This design was run with a modified .lib file in place of the original IHP SG13G2 PDK's. Gate delays, capacitances and power were changed (see the excerpt below), so these are not the results of the original IHP SG13G2. The PDK's .lef, .gds and wire RC files are unchanged.

==> src/rtl/key_receiver.sv <==
// key_receiver: 8N1 UART receiver feeding a terminal key-command decoder (w/s, space, ESC [ A/B).
// Latency: byte_valid 1 cycle after the stop-bit sample; command pulses 1 cycle after byte_valid.
// Backpressure: none; the serial line cannot be stalled, every pulse is fire-and-forget.
// Optional ESC_TIMEOUT_EN: abandon a partial escape sequence after ESC_TIMEOUT_CYCLES idle cycles.
module key_receiver #(
    parameter int CLKS_PER_BIT       = 868,
    parameter int ESC_TIMEOUT_CYCLES = 1000000
) (
    input  logic       clock,
    input  logic       reset,
    input  logic       rx,
    output logic       byte_valid,
    output logic [7:0] byte_data,
    output logic       framing_error,
    output logic       paddle_0_up,
    output logic       paddle_0_down,
    output logic       paddle_1_up,
    output logic       paddle_1_down,
    output logic       start_pulse
);

    localparam int CNT_W = (CLKS_PER_BIT > 1) ? $clog2(CLKS_PER_BIT) : 1;
    localparam logic [CNT_W-1:0] CNT_LAST = CNT_W'(CLKS_PER_BIT - 1);
    localparam logic [CNT_W-1:0] CNT_HALF = CNT_W'(CLKS_PER_BIT / 2 - 1);

    typedef enum logic [1:0] {R_IDLE, R_START, R_DATA, R_STOP} rx_state_t;
    typedef enum logic [1:0] {D_NORM, D_ESC, D_CSI} dec_state_t;

    // ------------------------------------------------------------------
    // Input synchroniser
    // ------------------------------------------------------------------
    logic rx_meta;
    logic rx_s;

    // Two-flop synchroniser; resets to the idle (high) line level
    always_ff @(posedge clock) begin
        if (reset) begin
            rx_meta <= 1'b1;
            rx_s    <= 1'b1;
        end else begin
            rx_meta <= rx;
            rx_s    <= rx_meta;
        end
    end

    // ------------------------------------------------------------------
    // Receive FSM
    // ------------------------------------------------------------------
    rx_state_t        rx_state, rx_state_nxt;
    logic [CNT_W-1:0] clk_cnt, clk_cnt_nxt;
    logic [2:0]       bit_idx, bit_idx_nxt;
    logic [7:0]       shift_reg, shift_nxt;
    logic [7:0]       byte_data_nxt;
    logic             byte_vld_nxt;
    logic             frm_err_nxt;

    // Receive state, bit timing and received-byte registers
    always_ff @(posedge clock) begin
        if (reset) begin
            rx_state      <= R_IDLE;
            clk_cnt       <= '0;
            bit_idx       <= '0;
            shift_reg     <= '0;
            byte_data     <= 8'h00;
            byte_valid    <= 1'b0;
            framing_error <= 1'b0;
        end else begin
            rx_state      <= rx_state_nxt;
            clk_cnt       <= clk_cnt_nxt;
            bit_idx       <= bit_idx_nxt;
            shift_reg     <= shift_nxt;
            byte_data     <= byte_data_nxt;
            byte_valid    <= byte_vld_nxt;
            framing_error <= frm_err_nxt;
        end
    end

    // Frame sequencing: mid-bit sampling keyed off the half-bit start check
    always_comb begin
        rx_state_nxt  = rx_state;
        clk_cnt_nxt   = clk_cnt + 1'b1;
        bit_idx_nxt   = bit_idx;
        shift_nxt     = shift_reg;
        byte_data_nxt = byte_data;
        byte_vld_nxt  = 1'b0;
        frm_err_nxt   = 1'b0;
        case (rx_state)
            R_IDLE: begin
                clk_cnt_nxt = '0;
                if (!rx_s) begin
                    rx_state_nxt = R_START;
                end
            end
            R_START: begin
                if (clk_cnt == CNT_HALF) begin
                    clk_cnt_nxt = '0;
                    bit_idx_nxt = '0;
                    // A start bit that has gone high again by mid-bit was a glitch
                    rx_state_nxt = rx_s ? R_IDLE : R_DATA;
                end
            end
            R_DATA: begin
                if (clk_cnt == CNT_LAST) begin
                    clk_cnt_nxt = '0;
                    shift_nxt   = {rx_s, shift_reg[7:1]};
                    bit_idx_nxt = bit_idx + 1'b1;
                    if (bit_idx == 3'd7) begin
                        rx_state_nxt = R_STOP;
                    end
                end
            end
            R_STOP: begin
                if (clk_cnt == CNT_LAST) begin
                    clk_cnt_nxt  = '0;
                    rx_state_nxt = R_IDLE;
                    if (rx_s) begin
                        byte_vld_nxt  = 1'b1;
                        byte_data_nxt = shift_reg;
                    end else begin
                        frm_err_nxt = 1'b1;
                    end
                end
            end
            default: begin
                rx_state_nxt = R_IDLE;
                clk_cnt_nxt  = '0;
            end
        endcase
    end

    // ------------------------------------------------------------------
    // Key-command decoder
    // ------------------------------------------------------------------
    dec_state_t dec_state, dec_state_nxt;
    logic       norm_decode;
    logic       p0_up_nxt, p0_dn_nxt, p1_up_nxt, p1_dn_nxt, start_nxt;
    logic       esc_timeout_hit;

`ifdef ESC_TIMEOUT_EN
    localparam int ESC_W = $clog2(ESC_TIMEOUT_CYCLES + 1);
    localparam logic [ESC_W-1:0] ESC_LIMIT = ESC_W'(ESC_TIMEOUT_CYCLES);
    logic [ESC_W-1:0] esc_idle_cnt;

    assign esc_timeout_hit = (esc_idle_cnt == ESC_LIMIT);

    // Idle-cycle count while an escape sequence is partially received
    always_ff @(posedge clock) begin
        if (reset || dec_state == D_NORM || byte_valid || esc_timeout_hit) begin
            esc_idle_cnt <= '0;
        end else begin
            esc_idle_cnt <= esc_idle_cnt + 1'b1;
        end
    end
`else
    // Without the timeout a partial sequence waits forever for its next byte
    assign esc_timeout_hit = (ESC_TIMEOUT_CYCLES < 0);
`endif

    // Decoder state and registered single-cycle command pulses
    always_ff @(posedge clock) begin
        if (reset) begin
            dec_state     <= D_NORM;
            paddle_0_up   <= 1'b0;
            paddle_0_down <= 1'b0;
            paddle_1_up   <= 1'b0;
            paddle_1_down <= 1'b0;
            start_pulse   <= 1'b0;
        end else begin
            dec_state     <= dec_state_nxt;
            paddle_0_up   <= p0_up_nxt;
            paddle_0_down <= p0_dn_nxt;
            paddle_1_up   <= p1_up_nxt;
            paddle_1_down <= p1_dn_nxt;
            start_pulse   <= start_nxt;
        end
    end

    // Sequence parsing; a non-'[' byte after ESC falls back to plain-key decoding
    always_comb begin
        dec_state_nxt = dec_state;
        norm_decode   = 1'b0;
        p0_up_nxt     = 1'b0;
        p0_dn_nxt     = 1'b0;
        p1_up_nxt     = 1'b0;
        p1_dn_nxt     = 1'b0;
        start_nxt     = 1'b0;
        if (byte_valid) begin
            case (dec_state)
                D_NORM: norm_decode = 1'b1;
                D_ESC: begin
                    if (byte_data == 8'h5B) begin
                        dec_state_nxt = D_CSI;
                    end else if (byte_data != 8'h1B) begin
                        dec_state_nxt = D_NORM;
                        norm_decode   = 1'b1;
                    end
                end
                D_CSI: begin
                    p1_up_nxt     = (byte_data == 8'h41);
                    p1_dn_nxt     = (byte_data == 8'h42);
                    dec_state_nxt = D_NORM;
                end
                default: dec_state_nxt = D_NORM;
            endcase
            if (norm_decode) begin
                case (byte_data)
                    8'h77, 8'h57: p0_up_nxt = 1'b1;
                    8'h73, 8'h53: p0_dn_nxt = 1'b1;
                    8'h20:        start_nxt = 1'b1;
                    8'h1B:        dec_state_nxt = D_ESC;
                    default:      ;
                endcase
            end
        end else if (esc_timeout_hit) begin
            dec_state_nxt = D_NORM;
        end
    end

endmodule

==> config.mk <==
export PLATFORM = ihp-sg13g2
export DESIGN_NAME = key_receiver
export DESIGN_NICKNAME = d
export VERILOG_FILES = /design/src/rtl/key_receiver.sv
export SDC_FILE = /design/constraint.sdc
export NUM_CORES = 1
export LEC_CHECK = 0
export ABC_AREA = 1
export BUFFER_PORTS_ARGS = -buffer_cell sg13g2_buf_2
export CORE_ASPECT_RATIO = 0.9
export CORE_MARGIN = 20
export CORE_UTILIZATION = 30
export CTS_CLUSTER_DIAMETER = 150
export DETAILED_ROUTE_END_ITERATION = 8
export GPL_TIMING_DRIVEN = 0
export LIB_FILES = /design/modified/sg13g2_stdcell_typ_1p20V_25C.lib
export PLACE_DENSITY = 0.54
export SLEW_MARGIN = 20
export SYNTH_ARGS = -nofsm -noshare
export SYNTH_HDL_FRONTEND = slang
export SYNTH_SLANG_ARGS = --single-unit
==> constraint.sdc <==
create_clock -name clock -period 2.6 [get_ports clock]
set_clock_uncertainty 0.15 [all_clocks]
set_input_delay 0.26 -clock clock [delete_from_list [all_inputs] [get_ports clock]]
set_output_delay 0.26 -clock clock [all_outputs]
set_load 0.02 [all_outputs]
==> ihp-sg13g2_excerpts/config.mk <==
# From ihp-sg13g2/config.mk (excerpt)
# A value set with ?= is a default, which the design's own settings replace.
export DONT_USE_CELLS += \
sg13g2_lgcp_1 \
sg13g2_sighold \
sg13g2_slgcp_1 \
sg13g2_dfrbp_2
export IO_PLACER_V ?= Metal2
export IO_PLACER_H ?= Metal3
export MIN_ROUTING_LAYER    ?= Metal2
export MAX_ROUTING_LAYER    ?= Metal5
==> ihp-sg13g2_excerpts/tech.lef <==
# From ihp-sg13g2/lef/sg13g2_tech.lef (excerpt)
LAYER Metal2
  TYPE ROUTING ;
  DIRECTION VERTICAL ;
  PITCH 0.48 ;
  WIDTH 0.20 ;
END Metal2
LAYER Metal3
  TYPE ROUTING ;
  DIRECTION HORIZONTAL ;
  PITCH 0.42 ;
  WIDTH 0.20 ;
END Metal3
LAYER Metal4
  TYPE ROUTING ;
  DIRECTION VERTICAL ;
  PITCH 0.48 ;
  WIDTH 0.20 ;
END Metal4
LAYER Metal5
  TYPE ROUTING ;
  DIRECTION HORIZONTAL ;
  PITCH 0.42 ;
  WIDTH 0.20 ;
END Metal5
# From ihp-sg13g2/lef/sg13g2_stdcell.lef (excerpt)
SITE CoreSite
  CLASS CORE ;
  SIZE 0.48 BY 3.78 ;
END CoreSite
==> ihp-sg13g2_excerpts/setRC.tcl <==
# From ihp-sg13g2/setRC.tcl (excerpt)
# Resistance in kohm and capacitance in pF, per um of wire. Final timing uses extracted values instead.
set_layer_rc -layer Metal2 -resistance 2.53519E-03 -capacitance 1.69121E-04
set_layer_rc -layer Metal3 -resistance 1.54329E-03 -capacitance 1.82832E-04
set_layer_rc -layer Metal4 -resistance 6.31424E-04 -capacitance 1.66454E-04
set_layer_rc -layer Metal5 -resistance 6.84051E-04 -capacitance 8.57431E-05
set_wire_rc -signal -resistance 2.07259E-03 -capacitance 1.73072E-04
set_wire_rc -clock -resistance 2.48603E-03 -capacitance 1.44812E-04
==> ihp-sg13g2_excerpts/modified/cells.lib <==
/* modified .lib: these are not the original PDK's values */
/* Excerpt of the modified library that the flow read. Cells: for some kinds of gate, the type with
   the most total area after synthesis of the first run. Some cells of the worst setup path after
   synthesis of the first run are included. Some of that path's arcs have their delay table, with
   only the index points near the path's slews and loads. Further tables are examples, with their
   first few index points only. Everything else is left out. */
/* /design/modified/sg13g2_stdcell_typ_1p20V_25C.lib (modified) */
library (sg13g2_stdcell_typ_1p20V_25C) {
  delay_model : table_lookup;
  capacitive_load_unit (1,pf);
  leakage_power_unit : "1pW";
  time_unit : "1ns";
  voltage_unit : "1V";
  input_threshold_pct_fall : 50;
  input_threshold_pct_rise : 50;
  nom_voltage : 1.2;
  output_threshold_pct_fall : 50;
  output_threshold_pct_rise : 50;
  slew_lower_threshold_pct_fall : 20;
  slew_lower_threshold_pct_rise : 20;
  slew_upper_threshold_pct_fall : 80;
  slew_upper_threshold_pct_rise : 80;
  power_lut_template (POWER_7x7ds1) {
    variable_1 : input_transition_time;
    variable_2 : total_output_net_capacitance;
  }
  lu_table_template (TIMING_DELAY_7x7ds1) {
    variable_1 : input_net_transition;
    variable_2 : total_output_net_capacitance;
  }
  power_lut_template (passive_POWER_7x1ds1) {
    variable_1 : input_transition_time;
  }
  cell (sg13g2_a21oi_1) {
    area : 9.072;
    cell_leakage_power : 136.228;
    pin (Y) {
      direction : "output";
      function : "!((A1*A2)+B1)";
      internal_power () {
        related_pin : "B1";
        rise_power (POWER_7x7ds1) {
          index_1 ("0.0186, 0.0966");
          index_2 ("0.001, 0.0234");
          values ( \
            "0.00235911, 0.00282981", \
            "0.00229658, 0.00256801" \
          );
        }
      }
    }
    pin (A1) {
      direction : "input";
      capacitance : 0.00226044;
    }
    pin (A2) {
      direction : "input";
      capacitance : 0.00228712;
    }
    pin (B1) {
      direction : "input";
      capacitance : 0.00215872;
    }
  }
  cell (sg13g2_a21oi_2) {
    area : 14.5152;
    pin (Y) {
      direction : "output";
      function : "!((A1*A2)+B1)";
      timing () {
        related_pin : "A1";
        timing_sense : negative_unate;
        timing_type : combinational;
        cell_rise (TIMING_DELAY_7x7ds1) {
          index_1 ("0.0186, 0.0966");
          index_2 ("0.001, 0.0468, 0.078");
          values ( \
            "0.0379934, 0.158883, 0.239412", \
            "0.0598951, 0.187695, 0.268633" \
          );
        }
      }
    }
    pin (A1) {
      direction : "input";
      capacitance : 0.00435978;
    }
    pin (A2) {
      direction : "input";
      capacitance : 0.00456021;
    }
    pin (B1) {
      direction : "input";
      capacitance : 0.00423008;
    }
  }
  cell (sg13g2_and3_1) {
    area : 12.7008;
    cell_leakage_power : 193.594;
    pin (X) {
      direction : "output";
      function : "(A*B*C)";
      timing () {
        related_pin : "A";
        timing_sense : positive_unate;
        timing_type : combinational;
        cell_rise (TIMING_DELAY_7x7ds1) {
          index_1 ("0.0186, 0.0966, 0.174");
          index_2 ("0.001, 0.0234");
          values ( \
            "0.0755163, 0.139027", \
            "0.102228, 0.166167", \
            "0.121673, 0.186902" \
          );
        }
      }
    }
    pin (A) {
      direction : "input";
      capacitance : 0.00266251;
    }
    pin (B) {
      direction : "input";
      capacitance : 0.00264013;
    }
    pin (C) {
      direction : "input";
      capacitance : 0.0026486;
    }
  }
  cell (sg13g2_buf_2) {
    area : 9.072;
    cell_leakage_power : 157.944;
    pin (X) {
      direction : "output";
      function : "A";
    }
    pin (A) {
      direction : "input";
      capacitance : 0.00227876;
    }
  }
  cell (sg13g2_buf_4) {
    area : 14.5152;
    pin (X) {
      direction : "output";
      function : "A";
      timing () {
        related_pin : "A";
        timing_sense : positive_unate;
        timing_type : combinational;
        cell_fall (TIMING_DELAY_7x7ds1) {
          index_1 ("0.0186, 0.0966, 0.174");
          index_2 ("0.001, 0.0936, 0.156");
          values ( \
            "0.0418379, 0.0848528, 0.10858", \
            "0.0668962, 0.110587, 0.134419", \
            "0.0834317, 0.12852, 0.152331" \
          );
        }
      }
    }
    pin (A) {
      direction : "input";
      capacitance : 0.00322087;
    }
  }
  cell (sg13g2_dfrbpq_1) {
    area : 48.9888;
    cell_leakage_power : 760.669;
    pin (Q) {
      direction : "output";
      function : "IQ";
      timing () {
        related_pin : "CLK";
        timing_sense : non_unate;
        timing_type : rising_edge;
        cell_rise (TIMING_DELAY_7x7ds1) {
          index_1 ("0.0186, 0.0966");
          index_2 ("0.001, 0.0234, 0.039");
          values ( \
            "0.115671, 0.163951, 0.196005", \
            "0.143473, 0.192179, 0.224319" \
          );
        }
      }
    }
    pin (CLK) {
      direction : "input";
      capacitance : 0.00196647;
      internal_power () {
        rise_power (passive_POWER_7x1ds1) {
          index_1 ("0.0186, 0.0966");
          values ( \
            "0.0079537, 0.00767556" \
          );
        }
      }
    }
    pin (D) {
      direction : "input";
      capacitance : 0.00100793;
    }
    pin (RESET_B) {
      direction : "input";
      capacitance : 0.00361153;
    }
    ff (IQ,IQN) {
      clear : "RESET_B'";
      clocked_on : "CLK";
      next_state : "D";
    }
  }
  cell (sg13g2_inv_1) {
    area : 5.4432;
    cell_leakage_power : 98.285;
    pin (Y) {
      direction : "output";
      function : "!(A)";
    }
    pin (A) {
      direction : "input";
      capacitance : 0.00252336;
    }
  }
  cell (sg13g2_inv_2) {
    area : 7.2576;
    pin (Y) {
      direction : "output";
      function : "!(A)";
      timing () {
        related_pin : "A";
        timing_sense : negative_unate;
        timing_type : combinational;
        cell_rise (TIMING_DELAY_7x7ds1) {
          index_1 ("0.0966, 0.174");
          index_2 ("0.001, 0.0468, 0.078");
          values ( \
            "0.0306338, 0.115312, 0.156244", \
            "0.0376071, 0.145696, 0.19154" \
          );
        }
      }
    }
    pin (A) {
      direction : "input";
      capacitance : 0.00499389;
    }
  }
  cell (sg13g2_nand2_1) {
    area : 7.2576;
    cell_leakage_power : 104.807;
    pin (Y) {
      direction : "output";
      function : "!(A*B)";
      internal_power () {
        related_pin : "B";
        rise_power (POWER_7x7ds1) {
          index_1 ("0.0186, 0.0966");
          index_2 ("0.001, 0.0234, 0.039");
          values ( \
            "0.00170715, 0.00183627, 0.00181467", \
            "0.00157364, 0.00171714, 0.00172169" \
          );
        }
      }
    }
    pin (A) {
      direction : "input";
      capacitance : 0.00305909;
    }
    pin (B) {
      direction : "input";
      capacitance : 0.00315681;
    }
  }
  cell (sg13g2_nand3_1) {
    area : 9.072;
    pin (Y) {
      direction : "output";
      function : "!(A*B*C)";
      timing () {
        related_pin : "B";
        timing_sense : negative_unate;
        timing_type : combinational;
        cell_fall (TIMING_DELAY_7x7ds1) {
          index_1 ("0.0186, 0.0966, 0.174");
          index_2 ("0.001, 0.0234");
          values ( \
            "0.0511822, 0.181097", \
            "0.0761289, 0.214142", \
            "0.0925794, 0.244427" \
          );
        }
      }
    }
    pin (A) {
      direction : "input";
      capacitance : 0.00305256;
    }
    pin (B) {
      direction : "input";
      capacitance : 0.00319006;
    }
    pin (C) {
      direction : "input";
      capacitance : 0.00315792;
    }
  }
  cell (sg13g2_nor2_1) {
    area : 7.2576;
    cell_leakage_power : 111.117;
    pin (Y) {
      direction : "output";
      function : "!(A+B)";
    }
    pin (A) {
      direction : "input";
      capacitance : 0.0022197;
    }
    pin (B) {
      direction : "input";
      capacitance : 0.00213091;
    }
  }
  cell (sg13g2_nor2_2) {
    area : 10.8864;
    pin (Y) {
      direction : "output";
      function : "!(A+B)";
      timing () {
        related_pin : "A";
        timing_sense : negative_unate;
        timing_type : combinational;
        cell_rise (TIMING_DELAY_7x7ds1) {
          index_1 ("0.0186, 0.0966, 0.174");
          index_2 ("0.001, 0.0234");
          values ( \
            "0.0464856, 0.12532", \
            "0.0740192, 0.16154", \
            "0.0880167, 0.189661" \
          );
        }
      }
    }
    pin (A) {
      direction : "input";
      capacitance : 0.00423642;
    }
    pin (B) {
      direction : "input";
      capacitance : 0.00409115;
    }
  }
  cell (sg13g2_o21ai_1) {
    area : 9.072;
    cell_leakage_power : 173.497;
    pin (Y) {
      direction : "output";
      function : "!((A1+A2)*B1)";
      timing () {
        related_pin : "A1";
        timing_sense : negative_unate;
        timing_type : combinational;
        cell_rise (TIMING_DELAY_7x7ds1) {
          index_1 ("0.0186, 0.0966");
          index_2 ("0.001, 0.0234");
          values ( \
            "0.0681783, 0.2281", \
            "0.0972553, 0.261153" \
          );
        }
      }
    }
    pin (A1) {
      direction : "input";
      capacitance : 0.00286582;
    }
    pin (A2) {
      direction : "input";
      capacitance : 0.00283951;
    }
    pin (B1) {
      direction : "input";
      capacitance : 0.00272819;
    }
  }
  cell (sg13g2_tiehi) {
    area : 7.2576;
    cell_leakage_power : 55.7435;
    pin (L_HI) {
      direction : "output";
      function : "1";
    }
  }
  cell (sg13g2_xnor2_1) {
    area : 14.5152;
    cell_leakage_power : 336.947;
    pin (Y) {
      direction : "output";
      function : "!(A^B)";
      timing () {
        related_pin : "A";
        timing_sense : non_unate;
        timing_type : combinational;
        cell_rise (TIMING_DELAY_7x7ds1) {
          index_1 ("0.0186, 0.0966");
          index_2 ("0.001, 0.0234");
          values ( \
            "0.0375333, 0.128626", \
            "0.0565371, 0.150822" \
          );
        }
      }
    }
    pin (A) {
      direction : "input";
      capacitance : 0.00500339;
    }
    pin (B) {
      direction : "input";
      capacitance : 0.0045286;
    }
  }
}
Results with the modified .lib:
The excerpt's cells in the synthesized netlist of the first run

Instances and area:

| library cell                 | number | area (µm²) |
|---|---|---|
| dfrbpq_1                     | 42     | 2057.5 |
| a21oi_1                      | 27     | 244.9 |
| nand2_1                      | 28     | 203.2 |
| inv_1                        | 30     | 163.3 |
| nand3_1                      | 14     | 127.0 |
| nor2_1                       | 17     | 123.4 |
| o21ai_1                      | 12     | 108.9 |
| xnor2_1                      | 4      | 58.1 |
| nor2_2                       | 4      | 43.5 |
| a21oi_2                      | 2      | 29.0 |
| buf_2                        | 3      | 27.2 |
| and3_1                       | 2      | 25.4 |
| buf_4                        | 1      | 14.5 |
| inv_2                        | 2      | 14.5 |
| tiehi                        | 1      | 7.3 |
| types not in the excerpt (9) | 40     | 390.1 |
| total                        | 229    | 3637.9 |

Cell delays on the worst setup path before layout of the first run

Ideal clock, no wire load.

Path kind: flip-flop to flip-flop
Launch clock arrival: 0.0000 ns

Arc by arc:

| library cell | arc      | edges        | input transition (ns) | output load (pF) | arc delay (ns) | output arrival (ns) |
|---|---|---|---|---|---|---|
| dfrbpq_1     | CLK -> Q | rise -> rise | 0.0000                | 0.0170           | 0.1434         | 0.1434 |
| nand2_2      | A -> Y   | rise -> fall | 0.0581                | 0.0114           | 0.0609         | 0.2043 |
| nor2_2       | A -> Y   | fall -> rise | 0.0501                | 0.0033           | 0.0661         | 0.2704 |
| nand3_1      | B -> Y   | rise -> fall | 0.0432                | 0.0100           | 0.1122         | 0.3827 |
| inv_2        | A -> Y   | fall -> rise | 0.1032                | 0.0062           | 0.0410         | 0.4237 |
| nand3_1      | A -> Y   | rise -> fall | 0.0324                | 0.0172           | 0.1423         | 0.5660 |
| buf_4        | A -> X   | fall -> fall | 0.1564                | 0.0288           | 0.0931         | 0.6591 |
| nand2b_1     | A_N -> Y | fall -> fall | 0.0277                | 0.0044           | 0.0778         | 0.7369 |
| a21oi_2      | A1 -> Y  | fall -> rise | 0.0401                | 0.0010           | 0.0440         | 0.7809 |

Arrival time: 0.7809 ns
Required time: 2.3621 ns
Setup slack: 1.5812 ns

Results with the modified .lib:
==> out/qor.json, run 1 <==
{
  "outcome": "finished, final reports clean",
  "drt_iter0_drc": 82,
  "syn-instance-count": 229,
  "htree_levels": 3,
  "floorplan.rows": 26,
  "worstHoldPathType": "register to register",
  "cts_repair_resize_count": 0,
  "timing.critical_path.mode_cell": "nand3_1",
  "critical_path_required_ns": 2.50,
  "layout-area-overhead-vs-synth_pct": 18.40,
  "post_synth_and_or_nand_nor_area_fraction": 0.2374,
  "fmax_mhz": 752.4,
  "synth_compound_area_frac": 0.1087,
  "detailed_route_wire_length_um": 5805,
  "grt_max_degree": 9,
  "die_width_um": 156.1,
  "sequential_share_of_the_synthesized_area": 0.5656,
  "yosysUniqueCellTypes": 24,
  "core_area_sq_mm": 0.01137,
  "dp_worst_setup_slack_ns": 1.285,
  "overflow": 0,
  "worst-setup-path-type": "register to register",
  "critPathMaxFanout": 8,
  "setup.reg_to_reg.worst_slack_ns": 1.27,
  "finalWorstSetupSlack_ns": 1.271,
  "final_layout_size_suffix_gt1_frac": 0.1364,
  "critical_path.max_stage_delay_ns": 0.21,
  "final_net_count": 307,
  "grt_pass1_wl_um": 9201,
  "total_power_uw": 929.2,
  "number_of_remaining_drc_errors": 0,
  "static-leakage-power_uw": 0.4431,
  "clkLatencyLatePin_ns": 0.14,
  "ys.warnings.count": 1,
  "finalSetupTns_ns": 0,
  "final_period_minus_worst_setup_slack_ns": 1.329,
  "timing.critical_path.from_type": "register",
  "maxSlewViolCount": 0,
  "tap_cells": 0,
  "first_global_vias": 1567,
  "cp_data_arrival_time_ns": 1.23,
  "place_congestion": 0.4596,
  "yosys.area_share.xor_xnor": 0.01995,
  "drt_first_pass_iters": 4,
  "antenna_violations_before_repair": 0,
  "vias_per_cell": 5.039,
  "max-cap-violations": 0,
  "final_core_util": 0.3789,
  "clock_sink_count": 42,
  "clk_pin_slew_worst_paths_ns": 0.03,
  "end_kind": "register",
  "largest_reg_flops": 10,
  "transition_time_at_the_pin_with_the_least_slew_margin_ns": 0.3009,
  "netlist_area_sq_mm": 0.003638,
  "track_usage": 0.03681,
  "io_pins": 18,
  "dp_hpwl_um": 4438,
  "min_period_over_period": 0.5112,
  "unrepaired_setup_endpoints_after_global_routing": "no",
  "via_count": 1552,
  "largest_family_of_logic_cells_by_synthesized_area": "simple AND/OR/NAND/NOR gates",
  "cp_cell_sequence": "nand2_2 > nor2_2 > nand3_1 > inv_2 > nand3_1 > buf_4 > buf_1 > nand2b_1 > a21oi_2",
  "die_area_sq_mm": 0.02255,
  "relSlewSlack": 0.8800,
  "mostFrequentLayoutCells": "dfrbpq_1, tiehi, inv_1",
  "cts-hold-fix-buffers": 0,
  "synth_mux_area_frac": 0,
  "cellPowerDensity_mw_per_mm2": 215.7,
  "cts_tree": "done",
  "tritoncts.num_buffers": 9,
  "avg_wl_per_cell_um": 18.85,
  "ctsRootBufferMaster": "buf_4",
  "timing.final.setup_violations": 0,
  "synth_seq_cells": 42,
  "finalHoldViolations": 0,
  "postCtsSetupRepairBufs": 0,
  "drv_fanout": 0,
  "die_y_um": 144.5,
  "initial_core_util": 0.3200,
  "fin_cells": 308,
  "cts-root-to-sink-buffers": 2,
  "placedCellCount": 293,
  "synthesized_area_per_cell_sq_um": 15.89,
  "antenna_cells_inserted": 0,
  "critPathSlowestCell": "nand3_1",
  "ant_nets": 0,
  "port-buffer-count": 17,
  "max-vdd-ir-drop_uv": 1951
}
-- per-layer routing --
| metal | GRT usage | routed length (um) |
|---|---|---|
| Metal4 | 0 | 13 |
| Metal5 | 0 | 0 |
| Metal3 | 0.06115 | 2548 |
| Metal2 | 0.08883 | 3243 |
-- critical path, delay by kind of cell (launching register included) --
family	cells	cell delay [ns]
buf+inv	3	0.24
compound gates	1	0.05
simple gates	5	0.63
flops	1	0.17
-- cells by family (layout without fill, tap and decap cells) --
kind of cell / Yosys count / count (layout)
and+or+nand+nor: 100 / 100
AOI/OAI and AO/OA: 42 / 42
DFF: 42 / 42
buffers and inverters: 39 / 77
xor gates and xnor gates: 5 / 5
other: 1 / 42
-- cell usage after synthesis --
library cell / number / area (sq um)
nand2_1: 28 / 203.2
buf_1: 3 / 21.77
buf_4: 1 / 14.52
a21oi_1: 27 / 244.9
a21o_1: 1 / 12.70
and3_1: 2 / 25.40
inv_1: 30 / 163.3
nand2_2: 4 / 43.55
tiehi: 1 / 7.258
inv_2: 2 / 14.52
xnor2_1: 4 / 58.06
xor2_1: 1 / 14.52
a21oi_2: 2 / 29.03
nor2_1: 17 / 123.4
nand3_1: 14 / 127.0
buf_2: 3 / 27.22
nor2_2: 4 / 43.55
nand2b_1: 15 / 136.1
nand3b_1: 1 / 12.70
o21ai_1: 12 / 108.9
nor4_1: 4 / 43.55
nand4_1: 3 / 32.66
dfrbpq_1: 42 / 2058
nor3_1: 8 / 72.58
-- worst paths after layout --
check | start | endpoint | cells after the start
max reg2reg | clk_cnt[0] | byte_data[7] | 9
min reg2reg | rx_meta | rx_s | 1
max | clk_cnt[0] | byte_data[7] | 9
min | rx_meta | rx_s | 1
-- through the flow --
stage	hold slack [ns]	area [sq um]
2_1_floorplan	0.04709	3935
3_3_place_gp	0.05505	4090
3_5_place_dp	0.06222	4133
4_1_cts	0.06495	4307
5_1_grt	0.07505	4307
6_report	0.06021	4307
-- final cells by class --
type / count / area (sq um)
Fill cell: 769 / 7062
Sequential cell: 42 / 2058
Multi-Input combinational cell: 147 / 1332
Tie cell: 42 / 304.8
Timing Repair Buffer: 23 / 197.8
Inverter: 32 / 177.8
Clock buffer: 15 / 174.2
Buffer: 7 / 63.50
-- power breakdown --
part           switching, uW  internal [uW]
clock network            127           98.0
logic                   38.7           17.9
registers               8.18            639
total                    173            755
Note: power is estimated with default switching activity, not from simulation.
==> run 2, diff against run 1 <==
clock period = 1.3 ns   (was 2.6 ns; I/O delays follow)
Results with the modified .lib:
==> out/qor.json, run 2 (same netlist as run 1, synthesis figures left out) <==
{
  "outcome": "finished, final reports clean",
  "maxSlewViolCount": {"value": 0, "change": "unchanged"},
  "min_path_cells": {"value": 1, "change": "unchanged"},
  "drt_first_pass_iters": {"value": 4, "change": "unchanged"},
  "worstHoldPathType": "register to register",
  "avg_wl_per_cell": {"value": 18.90, "unit": "um", "change": "+0.27%"},
  "hold_path_end": "rx_s",
  "io_pins": {"value": 18, "change": "unchanged"},
  "internal-power": {"value": 1513, "unit": "uW", "change": "+100%"},
  "largest_reg_flops": {"value": 10, "change": "unchanged"},
  "final_period_minus_worst_setup_slack": {"value": 1.177, "unit": "ns", "change": "-0.1516 ns"},
  "cp_data_arrival_time": {"value": 1.08, "unit": "ns", "change": "-0.15 ns"},
  "timing.final.setup_violations": {"value": 0, "change": "unchanged"},
  "clock_sink_count": {"value": 42, "change": "unchanged"},
  "final_net_count": {"value": 313, "change": "+2.0%"},
  "fmax": {"value": 849.3, "unit": "MHz", "change": "+13%"},
  "die_area": {"value": 0.02255, "unit": "sq mm", "change": "unchanged"},
  "netSwitchingPower": {"value": 350.0, "unit": "uW", "change": "+100%"},
  "first_global_vias": {"value": 1584, "change": "+1.1%"},
  "crit-reg2reg-launch": "clk_cnt[0]",
  "hold_path.startpoint": "rx_meta",
  "static-leakage-power": {"value": 0.4397, "unit": "uW", "change": "-0.75%"},
  "critical_path_required": {"value": 1.20, "unit": "ns", "change": "-1.30 ns"},
  "die_y": {"value": 144.5, "unit": "um", "change": "unchanged"},
  "worst-setup-path-type": "register to register",
  "timing.critical_path.from_type": "register",
  "tap_cells": {"value": 0, "change": "unchanged"},
  "final_layout_size_suffix_gt1_frac": {"value": 0.1433, "change": "+0.006948"},
  "place_congestion": {"value": 0.4596, "change": "unchanged"},
  "detailed_route_wire_length": {"value": 5934, "unit": "um", "change": "+2.2%"},
  "relSlewSlack": {"value": 0.8800, "change": "unchanged"},
  "htree_levels": {"value": 3, "change": "unchanged"},
  "antenna_cells_inserted": {"value": 0, "change": "unchanged"},
  "end_kind": "register",
  "max-vdd-ir-drop": {"value": 3901, "unit": "uV", "change": "+100%"},
  "finalHoldViolations": {"value": 0, "change": "unchanged"},
  "reg2regPathDepth": {"value": 11, "change": "+2"},
  "fillCellCount": {"value": 767, "change": "-0.26%"},
  "total_power": {"value": 1863, "unit": "uW", "change": "+100%"},
  "mostFrequentLayoutCells": "dfrbpq_1, tiehi, inv_1",
  "grt_pass1_wl": {"value": 9295, "unit": "um", "change": "+1.0%"},
  "drv_fanout": {"value": 0, "change": "unchanged"},
  "die_width": {"value": 156.1, "unit": "um", "change": "unchanged"},
  "max-cap-violations": {"value": 0, "change": "unchanged"},
  "dp_hpwl": {"value": 4438, "unit": "um", "change": "unchanged"},
  "ff_latch_area": {"value": 0.002058, "unit": "sq mm", "change": "unchanged"},
  "core_area": {"value": 0.01137, "unit": "sq mm", "change": "unchanged"},
  "setup.reg_to_reg.worst_slack": {"value": 0.12, "unit": "ns", "change": "-1.15 ns"},
  "area_of_combinational_cells_with_multiple_inputs": {"value": 0.001332, "unit": "sq mm", "change": "unchanged"},
  "cts_tree": "done",
  "overflow": {"value": 0, "change": "unchanged"},
  "drt_iter0_drc": {"value": 68, "change": "-17%"},
  "transition_time_at_the_pin_with_the_least_slew_margin": {"value": 0.3009, "unit": "ns", "change": "unchanged"},
  "r2r-end": "bit_idx[0]",
  "layout-area-overhead-vs-synth_pct": 20.25,
  "clk_pin_slew_worst_paths": {"value": 0.03, "unit": "ns", "change": "about the same"},
  "final_core_util": {"value": 0.3848, "change": "+0.005905"},
  "grt_max_degree": {"value": 9, "change": "unchanged"},
  "track_usage": {"value": 0.03725, "change": "+0.0004398"},
  "min_period_over_period": {"value": 0.9057, "change": "+0.3946"},
  "clkLatencyLatePin": {"value": 0.14, "unit": "ns", "change": "about the same"},
  "antenna_violations_before_repair": {"value": 0, "change": "unchanged"},
  "cellPowerDensity": {"value": 425.9, "unit": "mW/mm^2", "change": "+97%"},
  "p_sw_frac": {"value": 0.1879, "change": "+0.001193"},
  "ant_nets": {"value": 0, "change": "unchanged"},
  "final_cell_area": {"value": 0.004375, "unit": "sq mm", "change": "+1.6%"},
  "tritoncts.num_buffers": {"value": 9, "change": "unchanged"},
  "power.share.clock": {"value": 0.242, "change": "about the same"},
  "initial_core_util": {"value": 0.3200, "change": "unchanged"},
  "via_count": {"value": 1572, "change": "+1.3%"},
  "floorplan.rows": {"value": 26, "change": "unchanged"},
  "power.share.combinational": {"value": 0.063, "change": "+0.002"},
  "cts-root-to-sink-buffers": {"value": 2, "change": "unchanged"},
  "unrepaired_setup_endpoints_after_global_routing": "no",
  "ctsRootBufferMaster": "buf_4",
  "port-buffer-count": {"value": 17, "change": "unchanged"},
  "number_of_remaining_drc_errors": {"value": 0, "change": "unchanged"},
  "placed_area": {"value": 0.004133, "unit": "sq mm", "change": "unchanged"},
  "critPathMaxFanout": {"value": 8, "change": "unchanged"},
  "seq_power_share": {"value": 0.695, "change": "-0.002"},
  "vias_per_cell": {"value": 5.006, "change": "-0.65%"}
}
-- run 2: power groups by stage --
stage,clock network [uW],logic (uW),registers [uW]
2_1_floorplan,0,83.8,1300
3_3_place_gp,0,108,1300
3_5_place_dp,0,111,1300
4_1_cts,479,114,1290
5_1_grt,518,134,1300
6_report,451,117,1300
-- run 2: layer usage --
metal   GRT usage  routed length, um  up-vias
Metal1          -                  -      903
Metal2    0.09102               3357      663
Metal3    0.06099               2561        6
Metal4          0                 16        0
Metal5          0                  0        -
-- run 2: cell type report --
class,instances,area share
multi-input cells,147,0.3044
plain buffers,7,0.01452
inverters,32,0.04065
tie cells,42,0.06968
repair buffers,29,0.06056
clock buffers,15,0.03982
flip-flops and latches,42,0.4703
-- run 2: worst max path at each step --
| stage | startpoint | end | slack [ns] |
|---|---|---|---|
| 2_1_floorplan | clk_cnt[0] | byte_data[2] | 0.28 |
| 3_3_place_gp | clk_cnt[0] | byte_data[2] | 0.08 |
| 3_5_place_dp | clk_cnt[0] | byte_data[7] | -0.02 |
| 4_1_cts | clk_cnt[0] | bit_idx[0] | 0.006 |
| 5_1_grt | clk_cnt[0] | bit_idx[2] | 0.04 |
| 6_report | clk_cnt[0] | bit_idx[0] | 0.12 |
-- run 2: what timing repair did --
action	CTS	global route
setup buffers	2	2
hold endpoints to repair	3	0
setup endpoints to repair	2	9
hold buffers	2	0
pin swaps	0	1
resized for setup	0	1
-- run 2: critical path, stage by stage (launching register included) --
cell      delay (ns)
dfrbpq_1        0.17
nand2_2         0.08
nor2_2          0.07
nand3_1         0.07
buf_2           0.07
nor2_1          0.06
buf_2           0.06
buf_1           0.10
buf_1           0.08
buf_2           0.08
o21ai_1         0.06
a21oi_1         0.06
-- run 2: stage by stage --
step | hold WS [ns] | setup WS [ns] | instances | setup TNS (ns)
floorplan | 0.04709 | 0.2812 | 270 | 0
global placement | 0.05505 | 0.08447 | 287 | 0
detailed placement | 0.06222 | -0.01512 | 293 | -0.02620
CTS | 0.06495 | 0.006473 | 312 | 0
global route | 0.07505 | 0.03989 | 314 | 0
finish | 0.06043 | 0.1226 | 314 | 0
